<file path="config.mk">
export PLATFORM = ihp-sg13g2
export DESIGN_NAME = shift_seq_ctrl
export DESIGN_NICKNAME = d
export VERILOG_FILES = /design/src/rtl/shift_seq_pkg.sv /design/src/rtl/shift_step.sv /design/src/rtl/shift_seq_ctrl.sv
export SDC_FILE = /design/constraint.sdc
export NUM_CORES = 1
export LEC_CHECK = 0
export BUFFER_PORTS_ARGS = -buffer_cell sg13g2_buf_2
export CORE_MARGIN = 25
export CORE_UTILIZATION = 40
export DETAILED_ROUTE_END_ITERATION = 6
export PLACE_DENSITY = 0.7
export SYNTH_ARGS = -nofsm -noshare
export SYNTH_HDL_FRONTEND = slang
export SYNTH_SLANG_ARGS = --single-unit
</file>
<file path="constraint.sdc">
create_clock -name clk -period 0.8 [get_ports clk]
set_input_delay 0.12 -clock clk [delete_from_list [all_inputs] [get_ports clk]]
set_output_delay 0.12 -clock clk [all_outputs]
set_load 0.05 [all_outputs]
</file>
<file path="src/rtl/shift_seq_pkg.sv">
// Shared definitions for the shift/rotate sequencer: FSM encoding and step opcodes.
package shift_seq_pkg;

    localparam int unsigned STEP_W = 8;

    typedef enum logic [1:0] {
        IDLE  = 2'd0,
        SHIFT = 2'd1,
        DONE  = 2'd2
    } state_e;

    // Opcode is {s3, s2}: s3 selects rotate, s2 selects right.
    localparam logic [1:0] OP_LSL = 2'b00;
    localparam logic [1:0] OP_LSR = 2'b01;
    localparam logic [1:0] OP_ROL = 2'b10;
    localparam logic [1:0] OP_ROR = 2'b11;

endpackage

</file>
<file path="src/rtl/shift_step.sv">
// One 1-bit shift or rotate step on an 8-bit word, also reporting the bit that leaves it.
module shift_step
    import shift_seq_pkg::*;
(
    input  logic [STEP_W-1:0] r,
    input  logic              s3,
    input  logic              s2,
    output logic [STEP_W-1:0] next,
    output logic              bit_out
);

    always_comb begin
        next    = r;
        bit_out = 1'b0;
        case ({s3, s2})
            OP_LSL: begin
                next    = {r[STEP_W-2:0], 1'b0};
                bit_out = r[STEP_W-1];
            end
            OP_LSR: begin
                next    = {1'b0, r[STEP_W-1:1]};
                bit_out = r[0];
            end
            OP_ROL: begin
                next    = {r[STEP_W-2:0], r[STEP_W-1]};
                bit_out = r[STEP_W-1];
            end
            default: begin
                next    = {r[0], r[STEP_W-1:1]};
                bit_out = r[0];
            end
        endcase
    end

endmodule

</file>
<file path="src/rtl/shift_seq_ctrl.sv">
// Multi-cycle shift/rotate sequencer: applies count 1-bit steps to A, one per clock,
// then pulses done with the result and the last exiting bit.
module shift_seq_ctrl
    import shift_seq_pkg::*;
#(
    parameter int unsigned DATA_W = 8,
    parameter int unsigned CNT_W  = 3
) (
    input  logic              clk,
    input  logic              rst,
    input  logic              start,
    input  logic [DATA_W-1:0] A,
    input  logic              s3,
    input  logic              s2,
    input  logic [CNT_W-1:0]  count,
    output logic              busy,
    output logic              done,
    output logic [DATA_W-1:0] result,
    output logic              carry_out
);

    state_e              state_q, state_d;
    logic [DATA_W-1:0]   result_q, result_d;
    logic                carry_q, carry_d;
    logic [CNT_W-1:0]    remaining_q, remaining_d;
    logic                s3_q, s3_d;
    logic                s2_q, s2_d;
    logic [DATA_W-1:0]   step_next;
    logic                step_bit;

    shift_step u_step (
        .r       (result_q),
        .s3      (s3_q),
        .s2      (s2_q),
        .next    (step_next),
        .bit_out (step_bit)
    );

    always_ff @(posedge clk) begin
        if (rst) begin
            state_q     <= IDLE;
            result_q    <= '0;
            carry_q     <= 1'b0;
            remaining_q <= '0;
            s3_q        <= 1'b0;
            s2_q        <= 1'b0;
        end else begin
            state_q     <= state_d;
            result_q    <= result_d;
            carry_q     <= carry_d;
            remaining_q <= remaining_d;
            s3_q        <= s3_d;
            s2_q        <= s2_d;
        end
    end

    always_comb begin
        state_d     = state_q;
        result_d    = result_q;
        carry_d     = carry_q;
        remaining_d = remaining_q;
        s3_d        = s3_q;
        s2_d        = s2_q;
        case (state_q)
            IDLE, DONE: begin
                if (start) begin
                    result_d    = A;
                    remaining_d = count;
                    s3_d        = s3;
                    s2_d        = s2;
                    carry_d     = 1'b0;
                    state_d     = (count != '0) ? SHIFT : DONE;
                end else begin
                    state_d = IDLE;
                end
            end
            SHIFT: begin
                result_d    = step_next;
                carry_d     = step_bit;
                remaining_d = remaining_q - CNT_W'(1);
                if (remaining_q == CNT_W'(1)) begin
                    state_d = DONE;
                end
            end
            default: state_d = IDLE;
        endcase
    end

    // Status flags decode straight from the state register, so they stay glitch-free.
    assign busy      = (state_q == SHIFT);
    assign done      = (state_q == DONE);
    assign result    = result_q;
    assign carry_out = carry_q;

endmodule

</file>
# Word level (Yosys, flattened, before mapping)
# Index checks and enable logic that the tools add are counted.
# W data, S select, Z words.
[word_totals] ff_bits=16 output_inout_bits=11
[classes] add_sub_neg=1 eq_ne=7 mux=12 n_reduce_logical=8
[ops] cell="$pmux W8 S3" n=1
[ops] cell="$pmux W8 S2" n=1
[ops] cell="$mux W8" n=1
[ops] cell="$mux W2" n=3
[ops] cell="$pmux W3 S2" n=1
[ops] cell="$eq A2 B1 Y1 const B" n=2
[ops] cell="$eq A2 B2 Y1 const B" n=2
[ops] cell="$logic_not A2 Y1" n=2
[ops] cell="$pmux W2 S2" n=1
[ops] cell="$reduce_and A2 Y1" n=2
[ops] cell="$reduce_or A2 Y1" n=2
[ops] cell="$eq A3 B1 Y1 const B" n=1
[ops] cell="$mux W3" n=1
[ops] cell="$reduce_bool A3 Y1" n=1
[ops] cell="$sub A3 B1 Y3 const B" n=1
[ops] cell="$mux W1" n=2
[ops] cell="$ne A2 B1 Y1 const B" n=1
[ops] cell="$ne A2 B2 Y1 const B" n=1
[ops] cell="$pmux W1 S2" n=1
[ops] cell="$reduce_bool A2 Y1" n=1

# Longest topological paths before layout
# Gate-level depths: netlist (run 1).
[depth] ltp_word=4 ltp_mapped=5 mapped_depth_nobuf=4

# Cells and area by module
# A second synthesis (run 1) with hierarchy kept.
[unflattened] cells_unflattened=111 area_unflattened_um2=1812.6
[by_module_without_submodules] mod="shift_seq_ctrl" instances=1 cells_each=97 area_each_um2=1591.2 seq_area_each_um2=783.8
[by_module_without_submodules] mod="shift_step" instances=1 cells_each=14 area_each_um2=221.4 seq_area_each_um2=0.0

# Worst setup path after synthesis (run 1)
# Ideal clock, no wire load.
[synth_path] path_type="register -> register" startpoint="reg state_q[0]" endpoint="reg result_q[5], in the netlist result[5]" t_arrival_ns=0.716 t_required_ns=0.661 setup_slack_ns=-0.054 path_stages_with_launch=5 path_buffers=1 period_less_slack_ns=0.854 path_cell_list="dfrbpq_1 nor2b_2 buf_8 mux2_1 a221oi_1"
[synth_between] elab_chain_cells=4 word_cells_on_any_way=8
[synth_lines] item="start, declared" line="shift_seq_ctrl.sv:22" source="state_e state_q, state_d;"
[synth_lines] item="start signal, assigned" line="shift_seq_ctrl.sv:48" source="state_q <= state_d;"
[synth_lines] item="$eq A2 B2 Y1 / $logic_not A2 Y1 (equally long branches)" line="shift_seq_ctrl.sv:64" source="case (state_q)"
[synth_lines] item="$reduce_or A2 Y1" line="shift_seq_ctrl.sv:64"
[synth_lines] item="$ne A2 B2 Y1 (no line) / $reduce_bool A2 Y1 (equally long branches)"
[synth_lines] item="$reduce_and A2 Y1 (no line)"
[synth_lines] item="end signal, assigned" line="shift_seq_ctrl.sv:49" source="result_q <= result_d;"
[synth_lines] item="end, declared" line="shift_seq_ctrl.sv:23" source="logic [DATA_W-1:0] result_q, result_d;"
# Several ways; a longest one is shown, not always the timed one.
# A chain may end at the register's enable or synchronous reset.

# Worst setup path in the final report (run 1)
[layout_path] startpoint="reg state_q[0]" endpoint="out done"
[layout_between] elab_chain_cells=1
[layout_lines] item="$eq A2 B2 Y1" line="shift_seq_ctrl.sv:91" source="assign done = (state_q == DONE);"
[layout_lines] item="end, declared" line="shift_seq_ctrl.sv:17" source="output logic done,"
# No other way between the ends.

==> summary.txt, run 1 <==
Setup path
  • Worst path depth: 4
  • Crit path cell chain: buf_1 -> buf_1 -> nor2b_1 -> buf_4
  • Crit. End Element: output port
  • Required @ worst endpoint: roughly 700 ps
  • Delay-heaviest family, CP: buffers and inverters
  • WS Path Type: reg2out
  • CP max-delay cell: dfrbpq_2
  • Max incr delay on CP: 210 ps
  • Buffers & Inverters on Critical Path: 3
  • RR Endpoint: result[2]
  • FF-to-FF setup slack: -50 ps
  • R2r worst-path depth: 4
  • Crit-path max FO: 3
  • Worst path arrival time: ~740 ps
  • Crit path top cell by count: buf_1
  • Critical path launch point type: register
  • Reg2reg start: state_q[0]

Die
  • Core Area: 3919 um^2
  • Ports: 27
  • Num tapcells: 0
  • Initial Util: 0.4407
  • Die W: 115.7 um
  • Chip height: 115.7 um
  • Row count: 16
  • Die area: 13390 um^2

Global routing
  • Initial antenna violation count: 0
  • GRT overflow: 0
  • All-layer global routing usage: 0.04128
  • First-pass GRT wire length: 6.091 mm
  • Number of global-route vias before repair: 924
  • Pin count of the biggest net entering global routing: 9

Clocking
  • CTS Buffer Depth: 2
  • TritonCTS clock tree: built
  • CTS Root Cell: buf_2
  • Num CTS Buffers: 5
  • Clock Sinks: 16
  • H-tree depth: 2
  • Clock Latency Late Sink: 190 ps
  • Worst-path clk slew: about 50 ps

Synth
  • Yosys warns: 1
  • Synth unique cells: 25
  • #FFs+latches synth: 16
  • Synth cell count leaders: inv_1, dfrbpq_1, a21oi_1, nand2_1, a221oi_1
  • Primary FF master, synth: dfrbpq_1
  • Mean post-synth cell area: about 16 um^2
  • Most common cell in the netlist: inv_1
  • Mapped Area: 1727 um^2
  • Sequential share of the synthesized area: 0.4538
  • Cells after Synth: 110
  • Yosys top cell area share: 0.4538
  • Yosys top cell by area: dfrbpq_1
  • Top cells by area, synth: dfrbpq_1, a221oi_1, a21oi_1, inv_1, mux2_1

Power
  • Net Sw Frac: 0.2436
  • NetSw: 491.8 uW
  • Maximum vdd drop: around 13 mV
  • Comb power frac: 0.215
  • Pint: 1.527 mW
  • PwrDens: between 800 and 900 nW/um^2
  • Power share of the clock group: 0.179
  • Sequential share of power: 0.606
  • Lkg Pwr: approximately 110 nW
  • Total Power: between 2 and 2.5 mW

Timing
  • Relative slew slack: 0.9312
  • Final setup viols: 12
  • RSZ-0062 raised after global routing: true
  • Hold_ws: about 85 ps
  • Final Critical Period: between 800 and 900 ps
  • Clock skew: 4.139 ps
  • Final Hold Fails: 0
  • Max Fclk: approximately 1200 MHz
  • PnR worst setup slack: -59.28 ps
  • Max-fanout violation count: 0
  • Slew Viols, Final: 0
  • Final cycle utilization of the critical path: 1.074
  • Worst Max-Slew Pin Slew: 172.5 ps

Placement
  • PortBufs: 26
  • Gpl congestion: 0.4920
  • Worst slack, placed: -86.33 ps
  • Hpwl dp: 2.992 mm
  • Placed Cells: 160

Status
  • Status: finished with violations
  • Failing checks: setup timing

Route
  • Final WL: 3.882 mm
  • Routed len/inst: ~23 um
  • WL Metal3: 1.768 mm
  • Metal2 WL: 2.037 mm
  • Metal4 wire len: 76 um
  • Drt pass-1 iters: 4
  • # DRC: 0
  • Via density: 5.404
  • ANT nets after route: 0
  • Initial DRC Count: 68
  • Via count: 924

Cells and area
  • Antenna fix cells: 0
  • Util after Layout: 0.5750
  • Finished Layout Cells: 171
  • Layout cell share with drive strength beyond 1: 0.2632
  • Nets: 186
  • P&R area growth vs syn: 30.46%

Min path
  • Hold Path Depth: 2
  • Hold WC Path Type: in2reg
  • Hold endpoint: state_q[1]
  • Hold_sp: rst

Job
  • Max_cap viols: 0
==> power groups by stage <==
stage	registers [mW]	logic, mW	clock network (mW)
after floorplan	1.30	0.212	0
after global placement	1.24	0.396	0
after detailed placement	1.24	0.407	0
after CTS	1.22	0.425	0.366
after global routing	1.23	0.470	0.406
final	1.22	0.434	0.361
==> cells in the final DEF (no fill, tap or decap) <==
cell	count
nor3_1	2
a221oi_1	10
nand2b_2	1
nand2b_1	3
and3_1	2
dfrbpq_1	15
nand2_2	1
inv_1	20
nor2b_2	1
buf_8	2
tiehi	16
nand2_1	11
buf_1	15
buf_4	2
mux2_2	4
nor2_1	2
a21oi_1	14
nand3_1	5
inv_2	1
and4_1	1
a22oi_1	1
a21o_1	1
dfrbpq_2	1
buf_2	32
or3_1	1
o21ai_1	1
mux2_1	5
nor2b_1	1
==> routing by layer <==
layer   vias to the layer above  part of all wire  track usage
Metal1                      494                 -            -
Metal2                      420              0.52       0.1013
Metal3                       10              0.46      0.06755
Metal4                        0             0.020            0
Metal5                        -                 0            0
==> kinds of logic after synthesis <==
family	share of synthesized area
other cells	0.004202
mux	0.09874
simple gates	0.1597
buf+inv	0.1071
flops	0.4538
compound gates	0.1765
==> sequential cells by signal, summed over array words and instances (netlist names) <==
signal and flops:
s2_q 1, state_q 2, remaining_q 3, result 8
s3_q 1, carry_out 1
==> final cells by class <==
type / count / area (um^2)
timing repair buffer: 43 / 408.2
sequential: 16 / 785.6
inverter: 21 / 116.1
multi-input combinational: 67 / 760.2
fill: 224 / 1666
clock buffer: 8 / 67.13
tie: 16 / 116.1
==> worst max path at each step <==
stage | startpoint | to | slack (ps)
finish | state_q[0] | done | -60
global route | state_q[1] | result[2] | -120
CTS | state_q[0] | result[2] | -80
floorplan | state_q[0] | result[5] | -30
global placement | start | result[2] | -40
detailed placement | start | result[2] | -90
==> what timing repair did <==
action,4_1_cts,5_1_grt
gates resized for setup,5,4
hold buffers,0,0
setup endpoints to repair,13,17
setup buffers,3,1
pin swaps,1,2
==> metrics by stage <==
| step | instance area (um^2) | setup TNS [ps] |
|---|---|---|
| floorplan | 1838 | -120.6 |
| global placement | 2123 | -265.1 |
| detailed placement | 2123 | -505.2 |
| CTS | 2230 | -358.8 |
| global route | 2253 | -1132 |
| finish | 2253 | -366.0 |
Note: power is estimated with default switching activity, not from simulation.
==> run 2: changes to the inputs <==
--- a/config.mk
+++ b/config.mk
@@ -6,10 +6,9 @@
 export NUM_CORES = 1
 export LEC_CHECK = 0
 export BUFFER_PORTS_ARGS = -buffer_cell sg13g2_buf_2
-export CORE_MARGIN = 25
-export CORE_UTILIZATION = 40
+export CORE_UTILIZATION = 31
 export DETAILED_ROUTE_END_ITERATION = 6
-export PLACE_DENSITY = 0.7
+export PLACE_DENSITY = 0.57
 export SYNTH_ARGS = -nofsm -noshare
 export SYNTH_HDL_FRONTEND = slang
 export SYNTH_SLANG_ARGS = --single-unit
==> summary.txt, run 2 (synthesis gave the netlist of run 1 again) <==
Cells and area
  • Nets: 184
  • Util after Layout: 0.4364
  • Max reg flops: 8
  • Storage element area: 785.6 um^2
  • Commonest non-fill, non-tap cell in the layout: buf_2
  • Layout cell share with drive strength beyond 1: 0.2781
  • Area of the multi-input gates: roughly 760 um^2
  • Commonest cells after routing, fill and taps aside: buf_2, inv_1, tiehi, dfrbpq_1, a21oi_1
  • Fill count: about 350
  • Design area: ~2300 um^2
  • Antenna fix cells: 0
  • P&R area growth vs syn: 34.14%

Die
  • Row count: 19
  • Chip height: 109.6 um
  • Ports: 27
  • Die W: 109.6 um
  • Initial Util: 0.3254
  • Core Area: 5309 um^2
  • Num tapcells: 0
  • Die area: around 12000 um^2

Power
  • Maximum vdd drop: 6.636 mV
  • Net Sw Frac: 0.2281
  • Pint: between 1.5 and 2 mW
  • PwrDens: 924.9 nW/um^2
  • NetSw: a little under 500 uW
  • Lkg Pwr: 193.7 nW
  • Comb power frac: 0.208
  • Power share of the clock group: 0.219
  • Sequential share of power: 0.572
  • Total Power: 2.143 mW

Timing
  • Final cycle utilization of the critical path: 1.072
  • Clock skew: 4.193 ps
  • Slew Viols, Final: 0
  • Hold_ws: 81.70 ps
  • Worst Max-Slew Pin Slew: 185.0 ps
  • Final Hold Fails: 0
  • Max-fanout violation count: 0
  • Final Critical Period: between 800 and 900 ps
  • Relative slew slack: 0.9262
  • Final setup viols: 13
  • PnR worst setup slack: -57.53 ps
  • Max Fclk: 1166 MHz
  • RSZ-0062 raised after global routing: true

Route
  • Via density: 5.071
  • # DRC: 0
  • Routed len/inst: approximately 21 um
  • Via count: between 800 and 900
  • Final WL: between 3 and 4 mm
  • Initial DRC Count: 44
  • Drt pass-1 iters: 4
  • ANT nets after route: 0

Placement
  • Gpl congestion: about 0.47
  • Placed Area: 2116 um^2
  • Hpwl dp: 2.745 mm
  • PortBufs: 26

Clocking
  • CTS Hold Buffers Added: 0
  • CTS Root Cell: buf_4
  • Worst-path clk slew: 40 ps
  • CTS Buffer Depth: 2
  • Num CTS Buffers: 5
  • Clock Sinks: 16
  • H-tree depth: 2
  • Clock Latency Late Sink: about 190 ps
  • TritonCTS clock tree: built

Job
  • Max_cap viols: 0

Setup path
  • Crit-path max FO: 7
  • Critical path launch point type: register
  • Crit. End Element: register
  • Required @ worst endpoint: 840 ps
  • Worst path arrival time: 900 ps
  • WS Path Type: reg2reg

Global routing
  • GRT overflow: 0
  • Initial antenna violation count: 0
  • First-pass GRT wire length: 5.666 mm
  • Pin count of the biggest net entering global routing: 9
  • All-layer global routing usage: 0.04390
  • Number of global-route vias before repair: 913

Min path
  • Hold WC Path Type: in2reg

Status
  • Status: finished with violations
  • Failing checks: setup timing
[run 2: changes by cell type in the layout (fill, tap and decap cells not counted), sizes merged]
cell / before / now
buf: 51 / 49
[run 2: routing by layer]
layer	routed length, um	vias to the layer above	part of all wire	track usage
Metal1	-	494	-	-
Metal3	1411	11	0.40	0.06358
Metal2	2035	352	0.58	0.1176
Metal5	0	-	0	0
Metal4	73	0	0.021	0.002006
[run 2: power by group through the flow]
stage | clock network [mW] | registers (mW) | logic (mW)
after floorplan | 0 | 1.30 | 0.212
after global placement | 0 | 1.24 | 0.393
after detailed placement | 0 | 1.24 | 0.401
after CTS | 0.488 | 1.23 | 0.438
after global routing | 0.522 | 1.24 | 0.484
final | 0.470 | 1.23 | 0.446
[run 2: final timing paths]
| kind | startpoint | end | slack, ps | cells past startpoint |
|---|---|---|---|---|
| worst min-delay path | rst | state_q[0] | 80 | 2 |
| worst max-delay path | state_q[1] | result[2] | -60 | 5 |
| worst max register to register | state_q[1] | result[2] | -60 | 5 |
| worst min register to register | carry_out | carry_out | 310 | 2 |
[run 2: cell type report]
cell class                      instances  area share
Clock buffer                            8     0.04072
Timing Repair Buffer                   41      0.1903
Inverter                               21     0.05168
Tie cell                               16     0.05012
Sequential cell                        16      0.3391
Multi-Input combinational cell         67      0.3281
[run 2: timing repair]
item / in CTS / in global routing
gates resized for setup: 7 / 6
pin swaps: 4 / 0
endpoints found under the setup margin: 12 / 18
setup buffers: 2 / 0
[run 2: critical path: stages (launching register included)]
cell	delay (ps)
dfrbpq_1	180
nand2b_1	120
buf_4	140
buf_8	80
a21oi_1	30
a221oi_1	160
[run 2: per-stage QoR]
stage | worst slack (ps) | TNS, ps | std cells
2_1_floorplan | -30.18 | -120.6 | 125
3_3_place_gp | -49.02 | -336.0 | 159
3_5_place_dp | -75.22 | -502.0 | 159
4_1_cts | -57.00 | -313.9 | 169
5_1_grt | -121.9 | -1395 | 169
6_report | -57.53 | -376.5 | 169
==> run 3: changes to the inputs <==
--- a/config.mk
+++ b/config.mk
@@ -6,9 +6,12 @@
 export NUM_CORES = 1
 export LEC_CHECK = 0
 export BUFFER_PORTS_ARGS = -buffer_cell sg13g2_buf_2
+export CORE_MARGIN = 20
 export CORE_UTILIZATION = 31
+export CTS_BUF_LIST = sg13g2_buf_4
 export DETAILED_ROUTE_END_ITERATION = 6
 export PLACE_DENSITY = 0.57
+export SLEW_MARGIN = 0
 export SYNTH_ARGS = -nofsm -noshare
 export SYNTH_HDL_FRONTEND = slang
 export SYNTH_SLANG_ARGS = --single-unit
==> summary.txt, run 3 (synthesis gave the netlist of run 1 again) <==
Min path
  • Hold_sp: s2
  • Hold WC Path Type: in2reg
  • Hold Path Depth: 3

Status
  • Status: finished with violations
  • Failing checks: setup timing

Global routing
  • Number of global-route vias before repair: between 900 and 1000
  • First-pass GRT wire length: 5.522 mm
  • Pin count of the biggest net entering global routing: 9
  • All-layer global routing usage: 0.03992
  • Initial antenna violation count: 0
  • GRT overflow: 0

Die
  • Initial Util: 0.3233
  • Chip height: between 100 and 150 um
  • Ports: 27
  • Die area: approximately 13000 um^2
  • Row count: 19
  • Die W: 114.6 um
  • Core Area: 5343 um^2
  • Num tapcells: 0

Cells and area
  • Layout cell share with drive strength beyond 1: 0.2749
  • Commonest cells after routing, fill and taps aside: buf_2, inv_1, tiehi, dfrbpq_1, a21oi_1
  • Max reg flops: 8
  • Antenna fix cells: 0
  • Nets: 186
  • P&R area growth vs syn: 36.24%
  • Commonest non-fill, non-tap cell in the layout: buf_2
  • Fill count: 339

Clocking
  • Num CTS Buffers: 5
  • Clock Sinks: 16
  • CTS Root Cell: buf_4
  • Clock Latency Late Sink: 190 ps
  • CTS Buffer Depth: 2
  • CTS Hold Buffers Added: 0
  • Worst-path clk slew: 40 ps
  • TritonCTS clock tree: built
  • H-tree depth: 2

Timing
  • Clock skew: roughly 3.9 ps
  • Max-fanout violation count: 0
  • Final setup viols: 9
  • Slew Viols, Final: 0
  • PnR worst setup slack: -34.22 ps
  • Hold_ws: 107.2 ps
  • Final Hold Fails: 0
  • Final Critical Period: 834.2 ps
  • Worst Max-Slew Pin Slew: 163.7 ps
  • Final cycle utilization of the critical path: 1.043
  • Max Fclk: roughly 1200 MHz
  • Relative slew slack: 0.9347
  • RSZ-0062 raised after global routing: true

Setup path
  • Crit-path max FO: 8
  • Worst setup path startpoint: state_q[0]
  • Crit. End Element: register
  • R2r worst-path depth: 4
  • Required @ worst endpoint: between 800 and 900 ps
  • Max incr delay on CP: 200 ps
  • Reg2reg start: state_q[0]
  • WS Path Type: reg2reg
  • Worst path arrival time: ~900 ps
  • CP max-delay cell: dfrbpq_2
  • Crit path cell chain: nor2b_2 -> buf_8 -> mux2_2 -> a221oi_1
  • Critical path launch point type: register

Route
  • Final WL: 3.545 mm
  • ANT nets after route: 0
  • # DRC: 0
  • Initial DRC Count: 17
  • Via count: just under 900
  • Drt pass-1 iters: 4
  • Via density: 5.181
  • Routed len/inst: 20.73 um

Power
  • Power share of the clock group: 0.208
  • Lkg Pwr: 197.1 nW
  • Pint: between 1.5 and 2 mW
  • Comb power frac: 0.218
  • Net Sw Frac: 0.2333
  • NetSw: 498.7 uW
  • PwrDens: 908.5 nW/um^2
  • Total Power: ~2.1 mW
  • Sequential share of power: 0.574
  • Maximum vdd drop: 5.494 mV

Placement
  • PortBufs: 26
  • Hpwl dp: between 2 and 3 mm
  • Gpl congestion: 0.4838

Job
  • Max_cap viols: 0
run 3: cell type report:
cell class              count  area, um^2  area share
flip-flops and latches     16       785.6      0.3338
multi-input cells          67       756.6      0.3215
repair buffers             43       479.0      0.2035
inverters                  21       127.0     0.05397
tie cells                  16       116.1     0.04934
clock buffers               5       72.58     0.03084
clock inverters             3       16.33    0.006939
run 3: layer usage:
layer,track usage,wire (um),vias up
Metal1,-,-,493
Metal2,0.1095,2087,377
Metal3,0.05688,1412,16
Metal4,0,45,0
Metal5,0,0,-
run 3: repair_timing:
action / 4_1_cts / 5_1_grt
setup buffers: 3 / 1
gates resized for setup: 5 / 6
gates cloned: 0 / 0
setup endpoints to repair: 9 / 15
pin swaps: 6 / 2
run 3: final timing paths:
check,slack [ps],to
worst max-delay path,-30,result[4]
worst min-delay path,110,s2_q
worst min register to register,300,carry_out
worst max register to register,-30,result[4]
run 3: critical path, delay by kind of cell (launching register included):
kind | cells | cell delay, ps
buffers and inverters | 1 | 110
AOI/OAI and AO/OA | 1 | 130
muxes | 1 | 180
DFF | 1 | 200
and+or+nand+nor | 1 | 80
run 3: per-stage QoR:
step           setup WS, ps  setup TNS, ps  instances    util  area (um^2)
4_1_cts              -48.22         -263.3        172  0.4326         2312
5_1_grt              -89.76         -616.7        171  0.4404         2353
2_1_floorplan        -30.18         -120.6        125       -         1838
6_report             -34.22         -186.8        171  0.4404         2353
3_3_place_gp         -60.44         -393.8        161  0.4051         2165
3_5_place_dp         -73.76         -491.0        161  0.4051         2165
run 3: power by group through the flow:
| stage | logic [mW] | registers (mW) | clock network (mW) |
|---|---|---|---|
| after floorplan | 0.212 | 1.30 | 0 |
| after global placement | 0.415 | 1.24 | 0 |
| after detailed placement | 0.423 | 1.24 | 0 |
| after CTS | 0.448 | 1.23 | 0.463 |
| after global routing | 0.501 | 1.24 | 0.501 |
| final | 0.466 | 1.23 | 0.445 |
